The PDK used here is IHP SG13G2 with a modified .lib file: the timing, capacitance and power values were changed, while the .lef, .gds and wire RC files are unchanged. All results below are for the modified .lib, and differ from what the original PDK gives.

### src/rtl/prog_seq_pkg.sv
// Shared types and defaults for the program sequencer.
package prog_seq_pkg;

  typedef enum logic [2:0] {IDLE, CRST, LOAD, START, RUN, NEXT, FINISH} seq_state_t;

  localparam int unsigned NumProgsDefault = 3;
  localparam int unsigned PcWDefault      = 10;
  localparam int unsigned CntWDefault     = 16;

  // Index width for a table of n entries, never narrower than one bit.
  function automatic int unsigned idx_width(input int unsigned n);
    return (n > 1) ? $clog2(n) : 1;
  endfunction

endpackage

### src/rtl/prog_base_table.sv
// Per-program base-address register file; writes are blocked while the sequencer is busy.
module prog_base_table
  import prog_seq_pkg::*;
#(
  parameter int unsigned NUM_PROGS = NumProgsDefault,
  parameter int unsigned PC_W      = PcWDefault
) (
  input  logic                                clk,
  input  logic                                rst_n,
  input  logic                                busy,
  input  logic                                we,
  input  logic [idx_width(NUM_PROGS)-1:0]     widx,
  input  logic [PC_W-1:0]                     wdata,
  input  logic [idx_width(NUM_PROGS)-1:0]     ridx,
  output logic [PC_W-1:0]                     rdata
);

  localparam int unsigned IdxW = idx_width(NUM_PROGS);

  logic [PC_W-1:0] base_q [NUM_PROGS];

  // Out-of-range indices match no entry, so they are dropped naturally.
  always_ff @(posedge clk or negedge rst_n) begin
    if (!rst_n) begin
      for (int i = 0; i < NUM_PROGS; i++) base_q[i] <= '0;
    end else if (we && !busy) begin
      for (int i = 0; i < NUM_PROGS; i++) begin
        if (widx == IdxW'(i)) base_q[i] <= wdata;
      end
    end
  end

  always_comb begin
    rdata = '0;
    for (int i = 0; i < NUM_PROGS; i++) begin
      if (ridx == IdxW'(i)) rdata = base_q[i];
    end
  end

endmodule

### src/rtl/prog_sequencer.sv
// Program controller: reset, jump, start and run each program in turn with a timeout.
// Optional per-program cycle log enabled by defining PROG_SEQ_CYCLE_LOG_EN.
module prog_sequencer
  import prog_seq_pkg::*;
#(
  parameter int unsigned NUM_PROGS = NumProgsDefault,
  parameter int unsigned PC_W      = PcWDefault,
  parameter int unsigned CNT_W     = CntWDefault
) (
  input  logic                              Clk,
  input  logic                              Reset_n,
  input  logic                              Go,
  input  logic                              Done,
  input  logic                              CfgWe,
  input  logic [idx_width(NUM_PROGS)-1:0]   CfgIdx,
  input  logic [PC_W-1:0]                   CfgAddr,
  output logic                              CoreReset,
  output logic                              CoreStart,
  output logic                              SeqJump,
  output logic                              SeqAbsRel,
  output logic [PC_W-1:0]                   SeqTarget,
  output logic [idx_width(NUM_PROGS)-1:0]   ProgIdx,
  output logic [CNT_W-1:0]                  CycleCnt,
  output logic                              Busy,
  output logic                              AllDone,
  output logic                              Timeout
`ifdef PROG_SEQ_CYCLE_LOG_EN
  ,
  input  logic [idx_width(NUM_PROGS)-1:0]   LogIdx,
  output logic [CNT_W-1:0]                  LogCnt
`endif
);

  localparam int unsigned IdxW = idx_width(NUM_PROGS);
  localparam logic [CNT_W-1:0] CntMax = {CNT_W{1'b1}};
  localparam logic [IdxW-1:0]  LastIdx = IdxW'(NUM_PROGS - 1);

  seq_state_t        state_q;
  logic              core_reset_q, core_start_q, seq_jump_q;
  logic [PC_W-1:0]   seq_target_q;
  logic [IdxW-1:0]   prog_idx_q;
  logic [CNT_W-1:0]  cnt_q;
  logic              busy_q, all_done_q, timeout_q;
  logic [PC_W-1:0]   base_rdata;

  prog_base_table #(
    .NUM_PROGS (NUM_PROGS),
    .PC_W      (PC_W)
  ) u_base_table (
    .clk   (Clk),
    .rst_n (Reset_n),
    .busy  (busy_q),
    .we    (CfgWe),
    .widx  (CfgIdx),
    .wdata (CfgAddr),
    .ridx  (prog_idx_q),
    .rdata (base_rdata)
  );

  always_ff @(posedge Clk or negedge Reset_n) begin
    if (!Reset_n) begin
      state_q      <= IDLE;
      core_reset_q <= 1'b0;
      core_start_q <= 1'b0;
      seq_jump_q   <= 1'b0;
      seq_target_q <= '0;
      prog_idx_q   <= '0;
      cnt_q        <= '0;
      busy_q       <= 1'b0;
      all_done_q   <= 1'b0;
      timeout_q    <= 1'b0;
    end else begin
      core_reset_q <= 1'b0;
      core_start_q <= 1'b0;
      seq_jump_q   <= 1'b0;
      unique case (state_q)
        IDLE, FINISH: begin
          if (Go) begin
            state_q      <= CRST;
            prog_idx_q   <= '0;
            timeout_q    <= 1'b0;
            core_reset_q <= 1'b1;
            busy_q       <= 1'b1;
            all_done_q   <= 1'b0;
          end
        end
        CRST: begin
          state_q      <= LOAD;
          seq_jump_q   <= 1'b1;
          seq_target_q <= base_rdata;
        end
        LOAD: begin
          state_q      <= START;
          core_start_q <= 1'b1;
        end
        START: begin
          state_q <= RUN;
          cnt_q   <= '0;
        end
        RUN: begin
          // Done takes priority over the timeout check in the same cycle.
          if (Done) begin
            state_q <= NEXT;
            cnt_q   <= (cnt_q == CntMax) ? cnt_q : cnt_q + CNT_W'(1);
          end else if (cnt_q == CntMax) begin
            state_q    <= FINISH;
            timeout_q  <= 1'b1;
            busy_q     <= 1'b0;
            all_done_q <= 1'b1;
          end else begin
            cnt_q <= cnt_q + CNT_W'(1);
          end
        end
        NEXT: begin
          if (prog_idx_q == LastIdx) begin
            state_q    <= FINISH;
            busy_q     <= 1'b0;
            all_done_q <= 1'b1;
          end else begin
            state_q      <= CRST;
            prog_idx_q   <= prog_idx_q + IdxW'(1);
            core_reset_q <= 1'b1;
          end
        end
        default: state_q <= IDLE;
      endcase
    end
  end

  assign CoreReset = core_reset_q;
  assign CoreStart = core_start_q;
  assign SeqJump   = seq_jump_q;
  assign SeqAbsRel = 1'b0;
  assign SeqTarget = seq_target_q;
  assign ProgIdx   = prog_idx_q;
  assign CycleCnt  = cnt_q;
  assign Busy      = busy_q;
  assign AllDone   = all_done_q;
  assign Timeout   = timeout_q;

`ifdef PROG_SEQ_CYCLE_LOG_EN
  logic [CNT_W-1:0] log_q [NUM_PROGS];

  always_ff @(posedge Clk or negedge Reset_n) begin
    if (!Reset_n) begin
      for (int i = 0; i < NUM_PROGS; i++) log_q[i] <= '0;
    end else if ((state_q == IDLE || state_q == FINISH) && Go) begin
      for (int i = 0; i < NUM_PROGS; i++) log_q[i] <= '0;
    end else if (state_q == NEXT || (state_q == RUN && !Done && cnt_q == CntMax)) begin
      for (int i = 0; i < NUM_PROGS; i++) begin
        if (prog_idx_q == IdxW'(i)) log_q[i] <= cnt_q;
      end
    end
  end

  always_comb begin
    LogCnt = '0;
    for (int i = 0; i < NUM_PROGS; i++) begin
      if (LogIdx == IdxW'(i)) LogCnt = log_q[i];
    end
  end
`endif

endmodule

### config.mk
export PLATFORM = ihp-sg13g2
export DESIGN_NAME = prog_sequencer
export DESIGN_NICKNAME = d
export VERILOG_FILES = /design/src/rtl/prog_seq_pkg.sv /design/src/rtl/prog_base_table.sv /design/src/rtl/prog_sequencer.sv
export SDC_FILE = /design/constraint.sdc
export NUM_CORES = 1
export LEC_CHECK = 0
export BUFFER_PORTS_ARGS = -buffer_cell sg13g2_buf_4
export CAP_MARGIN = 20
export CORE_ASPECT_RATIO = 1.25
export CORE_MARGIN = 20
export CORE_UTILIZATION = 60
export DETAILED_ROUTE_END_ITERATION = 8
export GPL_TIMING_DRIVEN = 0
export LIB_FILES = /design/modified/sg13g2_stdcell_typ_1p20V_25C.lib
export PLACE_DENSITY = 0.86
export SETUP_SLACK_MARGIN = 0.3
export SLEW_MARGIN = 20
export SYNTH_ARGS = -nofsm -noshare
export SYNTH_HDL_FRONTEND = slang
export SYNTH_SLANG_ARGS = --single-unit
### constraint.sdc
create_clock -name Clk -period 3.09 [get_ports Clk]
set_input_delay 0.1545 -clock Clk [delete_from_list [all_inputs] [get_ports Clk]]
set_output_delay 0.1545 -clock Clk [all_outputs]
set_load 0.05 [all_outputs]
### ihp-sg13g2_excerpts/config.mk
# Excerpt of ihp-sg13g2/config.mk
# The design's config.mk overrides what is set with ?=.
export DONT_USE_CELLS += \
sg13g2_lgcp_1 \
sg13g2_sighold \
sg13g2_slgcp_1 \
sg13g2_dfrbp_2
export MIN_ROUTING_LAYER    ?= Metal2
export MAX_ROUTING_LAYER    ?= Metal5
### ihp-sg13g2_excerpts/tech.lef
# Excerpt of ihp-sg13g2/lef/sg13g2_tech.lef
LAYER Metal1
  TYPE ROUTING ;
  DIRECTION HORIZONTAL ;
  PITCH 0.42 ;
  WIDTH 0.16 ;
END Metal1
LAYER Metal2
  TYPE ROUTING ;
  DIRECTION VERTICAL ;
  PITCH 0.48 ;
  WIDTH 0.20 ;
END Metal2
LAYER Metal3
  TYPE ROUTING ;
  DIRECTION HORIZONTAL ;
  PITCH 0.42 ;
  WIDTH 0.20 ;
END Metal3
LAYER Metal4
  TYPE ROUTING ;
  DIRECTION VERTICAL ;
  PITCH 0.48 ;
  WIDTH 0.20 ;
END Metal4
LAYER Metal5
  TYPE ROUTING ;
  DIRECTION HORIZONTAL ;
  PITCH 0.42 ;
  WIDTH 0.20 ;
END Metal5
# Excerpt of ihp-sg13g2/lef/sg13g2_stdcell.lef
SITE CoreSite
  CLASS CORE ;
  SIZE 0.48 BY 3.78 ;
END CoreSite
### ihp-sg13g2_excerpts/setRC.tcl
# Excerpt of ihp-sg13g2/setRC.tcl
# kohm/um and pF/um, for estimates until the routed wires are extracted.
set_layer_rc -layer Metal2 -resistance 2.53519E-03 -capacitance 1.69121E-04
set_layer_rc -layer Metal3 -resistance 1.54329E-03 -capacitance 1.82832E-04
set_layer_rc -layer Metal4 -resistance 6.31424E-04 -capacitance 1.66454E-04
set_layer_rc -layer Metal5 -resistance 6.84051E-04 -capacitance 8.57431E-05
set_wire_rc -signal -resistance 2.07259E-03 -capacitance 1.73072E-04
set_wire_rc -clock -resistance 2.48603E-03 -capacitance 1.44812E-04
### ihp-sg13g2_excerpts/modified/cells.lib
/* Modified .lib (not the original IHP SG13G2 values) */
/* An excerpt, not the whole library; the values are the modified ones that the flow read. It holds,
   for a selection of cell families, the type with the most total area after synthesis of the first
   run. Some cells of the worst setup path after synthesis of the first run are included. Some of
   that path's arcs have their delay table, with only the index points near the path's slews and
   loads. Where several tables fit an arc's edges, the slowest sets its delay; tables that set no
   delay on this path are left out. Further tables are examples, with their first few index points
   only. Other cells, attributes and tables are omitted. */
/* /design/modified/sg13g2_stdcell_typ_1p20V_25C.lib (modified) */
library (sg13g2_stdcell_typ_1p20V_25C) {
  delay_model : table_lookup;
  capacitive_load_unit (1,pf);
  leakage_power_unit : "1pW";
  time_unit : "1ns";
  voltage_unit : "1V";
  nom_voltage : 1.2;
  power_lut_template (POWER_7x7ds1) {
    variable_1 : input_transition_time;
    variable_2 : total_output_net_capacitance;
  }
  lu_table_template (TIMING_DELAY_7x7ds1) {
    variable_1 : input_net_transition;
    variable_2 : total_output_net_capacitance;
  }
  power_lut_template (passive_POWER_7x1ds1) {
    variable_1 : input_transition_time;
  }
  cell (sg13g2_a21oi_1) {
    area : 9.072;
    cell_leakage_power : 162.557;
    pin (Y) {
      direction : "output";
      function : "!((A1*A2)+B1)";
      timing () {
        related_pin : "A1";
        timing_sense : negative_unate;
        timing_type : combinational;
        cell_rise (TIMING_DELAY_7x7ds1) {
          index_1 ("0.0186, 0.0966, 0.174");
          index_2 ("0.001, 0.0234, 0.039");
          values ( \
            "0.0858457, 0.327026, 0.491787", \
            "0.132945, 0.386426, 0.551963", \
            "0.158728, 0.436367, 0.60401" \
          );
        }
      }
    }
    pin (A1) {
      direction : "input";
      capacitance : 0.00373726;
    }
    pin (A2) {
      direction : "input";
      capacitance : 0.00378137;
    }
    pin (B1) {
      direction : "input";
      capacitance : 0.00356908;
    }
  }
  cell (sg13g2_and2_1) {
    area : 9.072;
    cell_leakage_power : 202.287;
    pin (X) {
      direction : "output";
      function : "(A*B)";
      timing () {
        related_pin : "A";
        timing_sense : positive_unate;
        timing_type : combinational;
        cell_rise (TIMING_DELAY_7x7ds1) {
          index_1 ("0.0186, 0.0966");
          index_2 ("0.001, 0.0234, 0.039");
          values ( \
            "0.0875127, 0.178308, 0.235996", \
            "0.130003, 0.222083, 0.279671" \
          );
        }
      }
    }
    pin (A) {
      direction : "input";
      capacitance : 0.00261884;
    }
    pin (B) {
      direction : "input";
      capacitance : 0.0026122;
    }
  }
  cell (sg13g2_buf_1) {
    area : 7.2576;
    cell_leakage_power : 132.38;
    pin (X) {
      direction : "output";
      function : "A";
      timing () {
        related_pin : "A";
        timing_sense : positive_unate;
        timing_type : combinational;
        cell_rise (TIMING_DELAY_7x7ds1) {
          index_1 ("0.0186, 0.0966");
          index_2 ("0.001, 0.0234");
          values ( \
            "0.0601381, 0.139531", \
            "0.100399, 0.180566" \
          );
        }
      }
    }
    pin (A) {
      direction : "input";
      capacitance : 0.00210495;
    }
  }
  cell (sg13g2_dfrbpq_1) {
    area : 48.9888;
    cell_leakage_power : 551.357;
    pin (Q) {
      direction : "output";
      function : "IQ";
      timing () {
        related_pin : "CLK";
        timing_sense : non_unate;
        timing_type : rising_edge;
        cell_rise (TIMING_DELAY_7x7ds1) {
          index_1 ("0.0186, 0.0966, 0.174");
          index_2 ("0.0648, 0.108");
          values ( \
            "0.676851, 0.917131", \
            "0.753038, 0.993477", \
            "0.804346, 1.04471" \
          );
        }
      }
    }
    pin (CLK) {
      direction : "input";
      capacitance : 0.00357289;
      internal_power () {
        rise_power (passive_POWER_7x1ds1) {
          index_1 ("0.0186, 0.0966");
          values ( \
            "0.00629668, 0.00607648" \
          );
        }
      }
    }
    pin (D) {
      direction : "input";
      capacitance : 0.00183131;
    }
    pin (RESET_B) {
      direction : "input";
      capacitance : 0.00656179;
    }
    ff (IQ,IQN) {
      clear : "RESET_B'";
      clocked_on : "CLK";
      next_state : "D";
    }
  }
  cell (sg13g2_inv_1) {
    area : 5.4432;
    cell_leakage_power : 61.7431;
    pin (Y) {
      direction : "output";
      function : "!(A)";
      timing () {
        related_pin : "A";
        timing_sense : negative_unate;
        timing_type : combinational;
        cell_rise (TIMING_DELAY_7x7ds1) {
          index_1 ("0.0186, 0.0966");
          index_2 ("0.001, 0.0234");
          values ( \
            "0.0347543, 0.143476", \
            "0.0673184, 0.215271" \
          );
        }
      }
    }
    pin (A) {
      direction : "input";
      capacitance : 0.00278143;
    }
  }
  cell (sg13g2_mux2_1) {
    area : 18.144;
    cell_leakage_power : 199.535;
    pin (X) {
      direction : "output";
      function : "(!S*A0)+(S*A1)";
      timing () {
        related_pin : "A0";
        timing_sense : positive_unate;
        timing_type : combinational;
        cell_rise (TIMING_DELAY_7x7ds1) {
          index_1 ("0.0186, 0.0966, 0.174");
          index_2 ("0.001, 0.0234, 0.039");
          values ( \
            "0.132196, 0.250364, 0.32464", \
            "0.191621, 0.310345, 0.384783", \
            "0.232058, 0.352277, 0.426955" \
          );
        }
      }
      internal_power () {
        related_pin : "S";
        rise_power (POWER_7x7ds1) {
          index_1 ("0.0186, 0.0966");
          index_2 ("0.001, 0.0234, 0.039");
          values ( \
            "0.0056276, 0.00586357, 0.00588062", \
            "0.00557097, 0.00579497, 0.00583118" \
          );
        }
      }
    }
    pin (A0) {
      direction : "input";
      capacitance : 0.00311422;
    }
    pin (A1) {
      direction : "input";
      capacitance : 0.00323076;
    }
    pin (S) {
      direction : "input";
      capacitance : 0.00565635;
    }
  }
  cell (sg13g2_nand2_1) {
    area : 7.2576;
    cell_leakage_power : 72.3086;
    pin (Y) {
      direction : "output";
      function : "!(A*B)";
    }
    pin (A) {
      direction : "input";
      capacitance : 0.0026262;
    }
    pin (B) {
      direction : "input";
      capacitance : 0.00271009;
    }
  }
  cell (sg13g2_nand4_1) {
    area : 10.8864;
    pin (Y) {
      direction : "output";
      function : "!(A*B*C*D)";
      timing () {
        related_pin : "B";
        timing_sense : negative_unate;
        timing_type : combinational;
        cell_fall (TIMING_DELAY_7x7ds1) {
          index_1 ("0.3294, 0.6408");
          index_2 ("0.001, 0.0234");
          values ( \
            "0.156385, 0.403511", \
            "0.197616, 0.50434" \
          );
        }
      }
    }
    pin (A) {
      direction : "input";
      capacitance : 0.00261264;
    }
    pin (B) {
      direction : "input";
      capacitance : 0.00273941;
    }
    pin (C) {
      direction : "input";
      capacitance : 0.00275645;
    }
    pin (D) {
      direction : "input";
      capacitance : 0.0027294;
    }
  }
  cell (sg13g2_nor2_1) {
    area : 7.2576;
    cell_leakage_power : 84.582;
    pin (Y) {
      direction : "output";
      function : "!(A+B)";
      timing () {
        related_pin : "A";
        timing_sense : negative_unate;
        timing_type : combinational;
        cell_rise (TIMING_DELAY_7x7ds1) {
          index_1 ("0.0186, 0.0966, 0.174");
          index_2 ("0.001, 0.0234, 0.039");
          values ( \
            "0.0461427, 0.190209, 0.288966", \
            "0.0721717, 0.224444, 0.323533", \
            "0.0863148, 0.254316, 0.354669" \
          );
        }
      }
    }
    pin (A) {
      direction : "input";
      capacitance : 0.00346638;
    }
    pin (B) {
      direction : "input";
      capacitance : 0.00332773;
    }
  }
  cell (sg13g2_o21ai_1) {
    area : 9.072;
    cell_leakage_power : 157.034;
    pin (Y) {
      direction : "output";
      function : "!((A1+A2)*B1)";
      timing () {
        related_pin : "A1";
        timing_sense : negative_unate;
        timing_type : combinational;
        cell_rise (TIMING_DELAY_7x7ds1) {
          index_1 ("0.0966, 0.174");
          index_2 ("0.001, 0.0234");
          values ( \
            "0.186883, 0.501823", \
            "0.223213, 0.556179" \
          );
        }
        cell_fall (TIMING_DELAY_7x7ds1) {
          index_1 ("0.3294, 0.6408");
          index_2 ("0.001, 0.0234, 0.039");
          values ( \
            "0.218481, 0.498916, 0.646704", \
            "0.26968, 0.643778, 0.822943" \
          );
        }
      }
      timing () {
        related_pin : "B1";
        timing_sense : negative_unate;
        timing_type : combinational;
        when : "(!A1 * A2)";
        cell_rise (TIMING_DELAY_7x7ds1) {
          index_1 ("0.174, 0.3294, 0.6408");
          index_2 ("0.001, 0.0234");
          values ( \
            "0.122524, 0.359562", \
            "0.157304, 0.473489", \
            "0.203403, 0.643394" \
          );
        }
      }
      internal_power () {
        related_pin : "B1";
        rise_power (POWER_7x7ds1) {
          index_1 ("0.0186, 0.0966");
          index_2 ("0.001, 0.0234");
          values ( \
            "0.00146722, 0.00191215", \
            "0.00133435, 0.00170767" \
          );
        }
      }
    }
    pin (A1) {
      direction : "input";
      capacitance : 0.00421444;
    }
    pin (A2) {
      direction : "input";
      capacitance : 0.00417575;
    }
    pin (B1) {
      direction : "input";
      capacitance : 0.00401204;
    }
  }
  cell (sg13g2_or3_1) {
    area : 12.7008;
    pin (X) {
      direction : "output";
      function : "(A+B+C)";
      timing () {
        related_pin : "C";
        timing_sense : positive_unate;
        timing_type : combinational;
        cell_fall (TIMING_DELAY_7x7ds1) {
          index_1 ("0.174, 0.3294, 0.6408");
          index_2 ("0.001, 0.0234");
          values ( \
            "0.271202, 0.397721", \
            "0.328987, 0.459127", \
            "0.408949, 0.549622" \
          );
        }
      }
    }
    pin (A) {
      direction : "input";
      capacitance : 0.00290554;
    }
    pin (B) {
      direction : "input";
      capacitance : 0.00283095;
    }
    pin (C) {
      direction : "input";
      capacitance : 0.00269145;
    }
  }
  cell (sg13g2_or4_1) {
    area : 14.5152;
    cell_leakage_power : 137.761;
    pin (X) {
      direction : "output";
      function : "(A+B+C+D)";
    }
    pin (A) {
      direction : "input";
      capacitance : 0.00289839;
    }
    pin (B) {
      direction : "input";
      capacitance : 0.00279681;
    }
    pin (C) {
      direction : "input";
      capacitance : 0.00276012;
    }
    pin (D) {
      direction : "input";
      capacitance : 0.00266816;
    }
  }
  cell (sg13g2_tielo) {
    area : 7.2576;
    cell_leakage_power : 42.229;
    pin (L_LO) {
      direction : "output";
      function : "0";
    }
  }
}
# results with the modified .lib
* After elaboration in Yosys (flattened, before gate mapping)
Cells that the tools add are included.
** Operators by class
- $lt $le $gt $ge :: 0
- Multipliers :: 0
- Div/mod/pow operators :: 0
- Muxes and demuxes :: 29
- Add/subtract/negate cells :: 2
- Reductions and logical operators :: 18
- Shifts and indexed selects :: 0
- Equality and inequality tests :: 18
- Bitwise operators :: 0
** Operators with widths (number)
- $pmux 16 s2 :: 1
- $mux 10 :: 3
- $pmux 3 s6 :: 1
- $add 16x1->16 const B :: 1
- $eq 16x16->1 const B :: 1
- $mux 16 :: 1
- $mux 1 :: 12
- $mux 3 :: 4
- $ne 2x2->1 const B :: 6
- $reduce_and 2->1 :: 5
- $eq 3x3->1 const B :: 3
- $eq 3x2->1 const B :: 2
- $pmux 1 s3 :: 2
- $reduce_bool 2->1 :: 3
- $reduce_and 5->1 :: 1
- $eq 2x1->1 const B :: 2
- $eq 2x2->1 const B :: 2
- $logic_not 2->1 :: 2
- $mux 2 :: 2
- $pmux 1 s2 :: 2
- $pmux 2 s2 :: 1
- $reduce_and 4->1 :: 1
- $eq 3x1->1 const B :: 1
- $logic_not 3->1 :: 1
- other kinds (7) :: 7
** Storage, ports and cells
- Logic and storage cells :: 80
- Bits of input ports :: 17
- Bits in writable memories :: 0
- Output and inout port bits :: 35
- Latch bits :: 0
- Bits in read-only memories :: 0
- Register bits after elaboration :: 67
- Memories :: 0

* Logic depth before layout (Yosys ltp)
Gate-level depths: netlist of the first run.
- Word-level depth :: 4
- Gate-level depth with buffers :: 7
- Depth with buffers taken out :: 5

* Modules after synthesis
A second synthesis of the first run with hierarchy kept.
** Unflattened totals
- Cell total of the unflattened synthesis :: 326
- Area, all modules :: 6094.3 um^2
** By module, submodules not included
- prog_sequencer :: times used 1, seq. area each 1812.6 um^2, cells an instance 213, area an instance 3579.5 um^2
- prog_base_table :: times used 1, seq. area each 1469.7 um^2, cells an instance 113, area an instance 2514.8 um^2

* Least setup slack after synthesis of the first run
OpenSTA, ideal clock, no wires.
- Path type :: flip-flop to flip-flop
- From :: register cnt_q[4] (netlist: CycleCnt[4])
- To :: register cnt_q[1] (netlist: CycleCnt[1])
- Period minus slack after synthesis :: 2586 ps
- Cell stages (with the launch flop) :: 6
- Arrival :: 2237 ps
- Path slack :: 504 ps
- Setup time :: 349 ps
- Buffers on the path :: 0
- Required time :: 2741 ps
- Cells stage by stage :: dfrbpq_1 > nand4_1 > or3_1 > o21ai_1 > o21ai_1 > o21ai_1
** On the way
- Longest elaborated chain between the ends :: 3
** RTL lines
- start, declared :: line prog_sequencer.sv:42 : logic [CNT_W-1:0] cnt_q;
- start signal, assigned :: line prog_sequencer.sv:104 : cnt_q <= (cnt_q == CntMax) ? cnt_q : cnt_q + CNT_W'(1);
- start signal, assigned :: line prog_sequencer.sv:111 : cnt_q <= cnt_q + CNT_W'(1);
- $eq 16x16->1 :: line prog_sequencer.sv:104, prog_sequencer.sv:105
- $ne 2x2->1 (no source line)
- $reduce_and 2->1 (no source line)
No other way between the ends.
A chain may end at the register's enable or synchronous reset.

* Worst setup path in the final report of the first run
- From :: register prog_idx_q[1] (netlist: ProgIdx[1])
- To :: register seq_target_q[6] (netlist: SeqTarget[6])
** On the way
- Longest elaborated chain between the ends :: 4
- Elaborated cells on any way between the ends :: 6
- Classes of those cells :: eq/ne: 2; mux: 3; reduce/logical: 1
** RTL lines
- start, declared :: line prog_sequencer.sv:41 : logic [IdxW-1:0] prog_idx_q;
- start signal, assigned :: line prog_sequencer.sv:121 : prog_idx_q <= prog_idx_q + IdxW'(1);
- $logic_not 2->1 :: line prog_base_table.sv:36 : if (ridx == IdxW'(i)) rdata = base_q[i];
- $mux 10 (2 in series) :: line prog_base_table.sv:36
- $mux 10 * :: line prog_base_table.sv:36
- end signal, assigned :: line prog_sequencer.sv:90 : seq_target_q <= base_rdata;
- end, declared :: line prog_sequencer.sv:40 : logic [PC_W-1:0] seq_target_q;
Every way passes the cells marked *; elsewhere a longest branch is shown, timed or not.

* Cells and area after synthesis of the first run, for the excerpt's cell types
** Cells by type
- dfrbpq_1 :: number 67, total area 3282.2 um^2
- mux2_1 :: number 40, total area 725.8 um^2
- o21ai_1 :: number 31, total area 281.2 um^2
- a21oi_1 :: number 22, total area 199.6 um^2
- nand2_1 :: number 24, total area 174.2 um^2
- nor2_1 :: number 16, total area 116.1 um^2
- buf_1 :: number 13, total area 94.3 um^2
- nand4_1 :: number 7, total area 76.2 um^2
- inv_1 :: number 13, total area 70.8 um^2
- and2_1 :: number 5, total area 45.4 um^2
- or4_1 :: number 1, total area 14.5 um^2
- or3_1 :: number 1, total area 12.7 um^2
- tielo :: number 1, total area 7.3 um^2
- types not in the excerpt (15) :: number 52, total area 538.4 um^2
- total :: number 293, total area 5638.7 um^2

* Slew, load and delay along the worst setup path after synthesis of the first run
OpenSTA, ideal clock, no wires.
** Start of the path
- Path type :: flip-flop to flip-flop
- Launch clock arrival :: 0.0000 ns
** Arcs
- dfrbpq_1 :: arc CLK->Q, edge in and out rise->rise, slew at the input 0.0000 ns, fanout 7, output load 0.0692 pF, cell delay 0.6834 ns, arrival at the output 0.6834 ns
- nand4_1 :: arc B->Y, edge in and out rise->fall, slew at the input 0.5766 ns, fanout 4, output load 0.0124 pF, cell delay 0.3392 ns, arrival at the output 1.0226 ns
- or3_1 :: arc C->X, edge in and out fall->fall, slew at the input 0.2624 ns, fanout 5, output load 0.0168 pF, cell delay 0.3950 ns, arrival at the output 1.4176 ns
- o21ai_1 :: arc A1->Y, edge in and out fall->rise, slew at the input 0.1318 ns, fanout 4, output load 0.0156 pF, cell delay 0.4145 ns, arrival at the output 1.8321 ns
- o21ai_1 :: arc A1->Y, edge in and out rise->fall, slew at the input 0.3778 ns, fanout 1, output load 0.0039 pF, cell delay 0.2646 ns, arrival at the output 2.0967 ns
- o21ai_1 :: arc B1->Y, edge in and out fall->rise, slew at the input 0.2107 ns, fanout 1, output load 0.0018 pF, cell delay 0.1401 ns, arrival at the output 2.2368 ns
** End of the path
- Arrival :: 2.2368 ns
- Required time :: 2.7411 ns
- Path slack :: 0.5043 ns

# results with the modified .lib
==> run_results.csv, run 1 <==
group,metric,value,unit
cts,holdBufCountCts,0,
route,vias_per_cell,6.59,
floorplan,die_y,148,um
timing,hold_viol,0,
timing,finalCritPeriodShare,82.2,%
global_route,use_metal4,0.353,%
global_route,grt_use_total,8.31,%
route,postRouteWirelength,11.2,mm
critical_path,critical_path_required,3.12,ns
floorplan,taps,0,
cells_and_area,syn_to_final_growth,26.8,%
floorplan,core.rowCount,27,
route,drc_errors,0,
synth,seq_area_frac_synth,58.2,%
route,drt_iter0_drc,172,
route,vias,2641,
synth,syn_avg_cell_area,19.2,um2
timing,setup_viol,0,
floorplan,ioPinCount,52,
cts,htree_levels,4,
timing,slew_headroom,83.1,%
place,dp_cells,367,
power,leakagePower,0.163,uW
critical_path,start_kind,"flip-flop",
floorplan,coreArea,8820,um2
cts,cts_tree,"done",
global_route,use_metal2,23.4,%
cts,path_clk_slew,0.04,ns
critical_path,crit_arrival,2.57,ns
place,port_buffers,50,
power,vdd_ir_drop_max,2.45,mV
place,gp_congestion,0.500,
cells_and_area,final_cell_mix,"dfrbpq_1, buf_4, buf_1, mux2_1, o21ai_1",
global_route,grt_pass1_wl,17.0,mm
floorplan,die_area,18800,um2
cells_and_area,finalNonFillerCells,401,
global_route,grt_max_degree,17,
synth,yosysWarnings,1,
synth,synth_fp_nets,310,
worst_hold_path,hold_path.class,"input pin to flip-flop",
critical_path,path_class,"flip-flop to flip-flop",
synth,ys_ff_latch,67,
global_route,grt.busiest_layer,"Metal2",
timing,tightest_slew,0.424,ns
cts,cts.root.buffer_cell,"buf_4",
cts,cts_buffers,17,
cells_and_area,layout.nets,407,
timing,fin_tns_setup,0,ns
route,antenna_left,0,
status,violations,"max-fanout violations",
timing,fmax,0.394,GHz
cells_and_area,diodes,0,
power,power_density,335,nW/um2
global_route,use_metal3,11.1,%
critical_path,worstPathMaxFanout,8,
status,outcome,"complete, but fails checks",
cells_and_area,final_common_cell,"dfrbpq_1",
floorplan,fp.dieW,127,um
cts,clk_latency,0.40,ns
cells_and_area,drive_above_1_share,21.2,%
cts,cts_buffer_depth,2,
synth,yosysUniqueCellTypes,28,
timing,slew_viol_final,0,
place,post-dp-hpwl,8.41,mm
job,maxCapViolations,0,
timing,clock-skew-final,0.00289,ns
synth,syn_inst,293,
global_route,antenna_found_initial,0,
timing,drv_fanout,1,
route,wl_per_cell,27.9,um
global_route,grt.overflow.total,0,
timing,period_needed,2.54,ns
floorplan,start_util,64.0,%
cts,numClockSinks,67,
timing,rsz0062_at_grt,"false",
synth,synth_area,5640,um2
synth,synthFlopType,"dfrbpq_1",
route,first_pass_iters,4,
critical_path,crit_path_end_kind,"flip-flop",
global_route,first_global_vias,2522,
metal layers:
| metal | vias to the layer above | wire length (um) |
|---|---|---|
| Metal1 | 1305 | - |
| Metal3 | 104 | 4290 |
| Metal4 | 0 | 559 |
| Metal2 | 1232 | 6360 |
| Metal5 | - | 0 |
through the flow:
| step | total power, uW | area, um2 | hold WS (ns) | worst slack [ns] | utilization, % |
|---|---|---|---|---|---|
| 4_1_cts | 2390 | 7120 | 0.0620 | 0.470 | 80.7 |
| 3_3_place_gp | 1710 | 6360 | 0.488 | 0.536 | 72.2 |
| 2_1_floorplan | 1510 | 5640 | 0.349 | 0.504 | - |
| 5_1_grt | 2510 | 7150 | 0.0424 | 0.397 | 81.1 |
| 6_report | 2400 | 7150 | 0.0708 | 0.549 | 81.1 |
| 3_5_place_dp | 1770 | 6540 | 0.488 | 0.529 | 74.2 |
power by group:
part | internal [uW] | switching, uW | total [uW]
Combinational | 241 | 523 | 764
Clock | 331 | 274 | 605
Sequential | 911 | 117 | 1030
cells by family (layout without fill, tap and decap cells):
| logic type | count (synthesis) | in the layout | synth area share (%) |
|---|---|---|---|
| simple gates | 87 | 87 | 13.5 |
| compound gates | 70 | 70 | 12.0 |
| flops | 67 | 67 | 58.2 |
| mux | 40 | 40 | 12.9 |
| buf+inv | 28 | 136 | 3.25 |
| other cells | 1 | 1 | 0.129 |
state kept, by name, summed over array words and instances (netlist names), 2 cells and up:
| name | cells |
|---|---|
| SeqTarget | 10 |
| ProgIdx | 2 |
| state_q | 3 |
| u_base_table.base_q | 30 |
| CycleCnt | 16 |
Yosys cell counts, types with 7 or more instances:
library cell  number  share of area, %
a21oi_1           22               3.5
a22oi_1           12               2.3
buf_1             13               1.7
dfrbpq_1          67                58
inv_1             13               1.3
mux2_1            40                13
nand2_1           24               3.1
nand3_1           12               1.9
nand4_1            7               1.4
nor2_1            16               2.1
nor3_1             7               1.1
o21ai_1           31               5.0
timing repair:
action / 4_1_cts / 5_1_grt
resized for setup: 0 / 0
setup buffers: 0 / 4
endpoints found under the setup margin: 0 / 1
critical path, stage by stage, from the launching register on:
cell and delay [ns]:
dfrbpq_1 0.38, buf_1 0.23, buf_1 0.19, buf_1 0.25, nor2_1 0.24, buf_1 0.32
a22oi_1 0.26, o21ai_1 0.31
layout make-up:
| type | instances | area (um2) |
|---|---|---|
| Multi-Input combinational cell | 197 | 2170 |
| Sequential cell | 67 | 3280 |
| Timing Repair Buffer | 78 | 931 |
| Tie cell | 1 | 7.26 |
| Clock buffer | 30 | 581 |
| Inverter | 13 | 70.8 |
| Buffer | 15 | 112 |
| Fill cell | 292 | 1670 |
path summary, 6_finish.rpt:
| check | start | end | slack (ns) | depth (start not counted) |
|---|---|---|---|---|
| worst max register to register | ProgIdx[1]$_DFFE_PN0P_ | SeqTarget[6]$_DFFE_PN0P_ | 0.55 | 7 |
| min in group asynchronous | Reset_n | Timeout$_DFFE_PN0P_ | 0.47 | 3 |
| worst min-delay path | Done | state_q[1]$_DFFE_PN0P_ | 0.07 | 3 |
| worst max-delay path | ProgIdx[1]$_DFFE_PN0P_ | SeqTarget[6]$_DFFE_PN0P_ | 0.55 | 7 |
| max in group asynchronous | Reset_n | u_base_table.base_q[24]$_DFFE_PN0P_ | 1.82 | 5 |
| worst min register to register | SeqTarget[5]$_DFFE_PN0P_ | SeqTarget[5]$_DFFE_PN0P_ | 0.60 | 2 |
No activity file was read; power rests on OpenSTA's default activity.
==> run 2, diff against run 1 <==
--- a/config.mk
+++ b/config.mk
@@ -5,15 +5,16 @@
 export SDC_FILE = /design/constraint.sdc
 export NUM_CORES = 1
 export LEC_CHECK = 0
+export ABC_AREA = 1
 export BUFFER_PORTS_ARGS = -buffer_cell sg13g2_buf_4
 export CAP_MARGIN = 20
 export CORE_ASPECT_RATIO = 1.25
 export CORE_MARGIN = 20
-export CORE_UTILIZATION = 60
+export CORE_UTILIZATION = 51
 export DETAILED_ROUTE_END_ITERATION = 8
 export GPL_TIMING_DRIVEN = 0
 export LIB_FILES = /design/modified/sg13g2_stdcell_typ_1p20V_25C.lib
-export PLACE_DENSITY = 0.86
+export PLACE_DENSITY = 0.78
 export SETUP_SLACK_MARGIN = 0.3
 export SLEW_MARGIN = 20
 export SYNTH_ARGS = -nofsm -noshare
==> constraint.sdc (replaced) <==
create_clock -name Clk -period 2.3 [get_ports Clk]
set_input_delay 0.115 -clock Clk [delete_from_list [all_inputs] [get_ports Clk]]
set_output_delay 0.115 -clock Clk [all_outputs]
set_load 0.05 [all_outputs]
# results with the modified .lib
==> run_results.csv, run 2 <==
group,metric,value,unit
status,outcome,"complete, but fails checks",
status,violations,"max-fanout violations, negative setup slack",
cts,cts_tree,"done",
timing,slew_viol_final,0,
critical_path,worstPathMaxFanout,3,
synth,synthTopCellsByCount,"nand2_1, dfrbpq_1, inv_1, o21ai_1, nand3_1",
synth,yosysMostFrequentCell,"nand2_1",
synth,ys_ff_latch,67,
critical_path,r2r_start,"CycleCnt[2]$_DFFE_PN0P_",
global_route,grt_use_total,9.14,%
cells_and_area,diodes,0,
critical_path,crit_path_end_kind,"flip-flop",
cts,htree_levels,4,
synth,netlist.area_leader.share,58.6,%
timing,tightest_slew,0.360,ns
cells_and_area,drive_above_1_share,28.5,%
job,maxCapViolations,0,
timing,fmax,0.384,GHz
place,gp_congestion,0.527,
critical_path,reg2reg_depth,20,
cells_and_area,regMostFlops,"u_base_table.base_q",
synth,yosysUniqueCellTypes,23,
floorplan,start_util,53.1,%
place,post-dp-hpwl,8.69,mm
floorplan,coreArea,10600,um2
timing,hold_viol,0,
synth,yosysWarnings,1,
synth,syn_avg_cell_area,16.0,um2
critical_path,crit_path_end,"CycleCnt[12]$_DFFE_PN0P_",
route,antenna_left,0,
timing,holdWs,0.0406,ns
critical_path,timing.rr.end,"CycleCnt[12]$_DFFE_PN0P_",
synth,syn_inst,350,
power,power_density,423,nW/um2
synth,synth_top_cells_by_area,"dfrbpq_1, nand2_1, o21ai_1",
synth,seq_area_frac_synth,58.6,%
critical_path,start_kind,"flip-flop",
timing,fin_tns_setup,-3.31,ns
cts,path_clk_slew,0.05,ns
cells_and_area,fillerInstances,457,
global_route,use_metal2,25.5,%
floorplan,taps,0,
global_route,first_global_vias,3036,
critical_path,crit_arrival,2.77,ns
route,vias,3047,
floorplan,die_y,157,um
power,vdd_ir_drop_max,3.50,mV
synth,synth_area,5600,um2
synth,synth_fp_nets,367,
timing,slew_headroom,85.6,%
floorplan,ioPinCount,52,
critical_path,path_class,"flip-flop to flip-flop",
timing,period_needed,2.61,ns
cts,numClockSinks,67,
power,p_total,3320,uW
floorplan,core.rowCount,30,
power,leakagePower,0.218,uW
synth,synth_largest_area_cell,"dfrbpq_1",
cells_and_area,largest_register_ffs,30,
worst_hold_path,hold_start,"Go",
cells_and_area,syn_to_final_growth,39.9,%
timing,setup_viol,21,
global_route,grt.busiest_layer,"Metal2",
timing,clock-skew-final,0.00404,ns
worst_hold_path,hold_path.class,"input pin to flip-flop",
critical_path,r2r_slack,-0.31,ns
cts,cts_buffers,17,
cts,cts.root.buffer_cell,"buf_4",
cts,holdBufCountCts,0,
route,first_pass_iters,4,
global_route,grt.overflow.total,0,
timing,rsz0062_at_grt,"true",
route,postRouteWirelength,13.6,mm
global_route,grt_pass1_wl,20.8,mm
cts,cts_buffer_depth,2,
timing,finalCritPeriodShare,113,%
place,port_buffers,50,
route,drt_iter0_drc,227,
timing,fin_ws,-0.305,ns
global_route,use_metal4,0,%
route,wl_per_cell,26.6,um
cts,clk_latency,0.40,ns
route,vias_per_cell,5.95,
floorplan,die_area,21000,um2
critical_path,crit_path_start,"CycleCnt[2]$_DFFE_PN0P_",
cells_and_area,layout.nets,518,
floorplan,fp.dieW,134,um
cells_and_area,final_common_cell,"buf_1",
synth,synthFlopType,"dfrbpq_1",
critical_path,critical_path_required,2.47,ns
place,post-place-ws,-0.453,ns
global_route,use_metal3,12.8,%
cells_and_area,final_cell_mix,"buf_1, nand2_1, buf_4",
timing,drv_fanout,1,
global_route,antenna_found_initial,0,
route,drc_errors,0,
global_route,grt_max_degree,17,
[run 2: changes by cell type in the layout (fill, tap and decap cells not counted), sizes merged, moves of 4 or more]
cell    delta
a21o       -4
a21oi     -17
a221oi     +6
a22oi      -6
and2       -5
buf       +51
inv       +29
mux2      -40
nand2     +60
nand2b     +7
nand3     +26
nand4      -4
nor2b     +10
o21ai      +9
[run 2: cell families after synthesis]
kind of cell / after synthesis / synth area share, %
flip-flops: 67 / 58.6
buffers and inverters: 54 / 6.12
AND/OR/NAND/NOR: 170 / 24.9
AO/OA/AOI/OAI: 58 / 10.3
other: 1 / 0.130
[run 2: per-layer routing]
layer	vias up	routed length, um
Metal2	1403	7040
Metal1	1519	-
Metal5	-	49
Metal3	119	5550
Metal4	6	997
[run 2: critical path, stage by stage (launching register included)]
cell and delay [ns]:
dfrbpq_2 0.41, inv_4 0.08, nor3_2 0.13, nand4_1 0.18
buf_2 0.17, nor3_2 0.11, nand4_1 0.16, buf_1 0.13
buf_2 0.10, buf_1 0.08, buf_1 0.08, buf_1 0.08
buf_1 0.08, buf_1 0.08, buf_2 0.09, buf_2 0.09
buf_1 0.08, buf_2 0.10, nand2b_1 0.04, nand3_1 0.07
nand2_1 0.05
[run 2: worst min path at each step]
stage                            end  slack, ns  cells past startpoint
floorplan           Busy$_DFFE_PN0P_       0.29                      2
CTS                 Busy$_DFFE_PN0P_       0.01                      3
finish              Busy$_DFFE_PN0P_       0.04                      3
global placement    Busy$_DFFE_PN0P_       0.42                      3
global route        Busy$_DFFE_PN0P_      0.008                      3
detailed placement  Busy$_DFFE_PN0P_       0.44                      3
[run 2: power breakdown]
group	switching, uW	total, uW	internal (uW)
clock	378	822	444
sequential	157	1370	1210
combinational	766	1120	355
total	1300	3320	2010
[run 2: per-stage QoR]
| step | instances | instance area, um2 | utilization, % |
|---|---|---|---|
| 2_1_floorplan | 350 | 5620 | - |
| 4_1_cts | 499 | 7570 | 71.7 |
| 3_5_place_dp | 425 | 6530 | 61.8 |
| 6_report | 512 | 7840 | 74.2 |
| 3_3_place_gp | 400 | 6350 | 60.1 |
| 5_1_grt | 512 | 7840 | 74.2 |
[run 2: area by class of cell]
cell class	count	area (um2)	share of cell area [%]
Clock buffer	30	581	7.41
Timing Repair Buffer	132	1520	19.4
Buffer	12	132	1.69
Tie cell	1	7.26	0.0926
Sequential cell	67	3300	42.1
Multi-Input combinational cell	228	2050	26.1
Inverter	42	247	3.15
[run 2: repair_timing]
item / 4_1_cts / 5_1_grt
resized for setup: 31 / 28
pin swaps: 8 / 8
setup buffers: 44 / 13
cloned: 0 / 0
endpoints found under the setup margin: 33 / 37
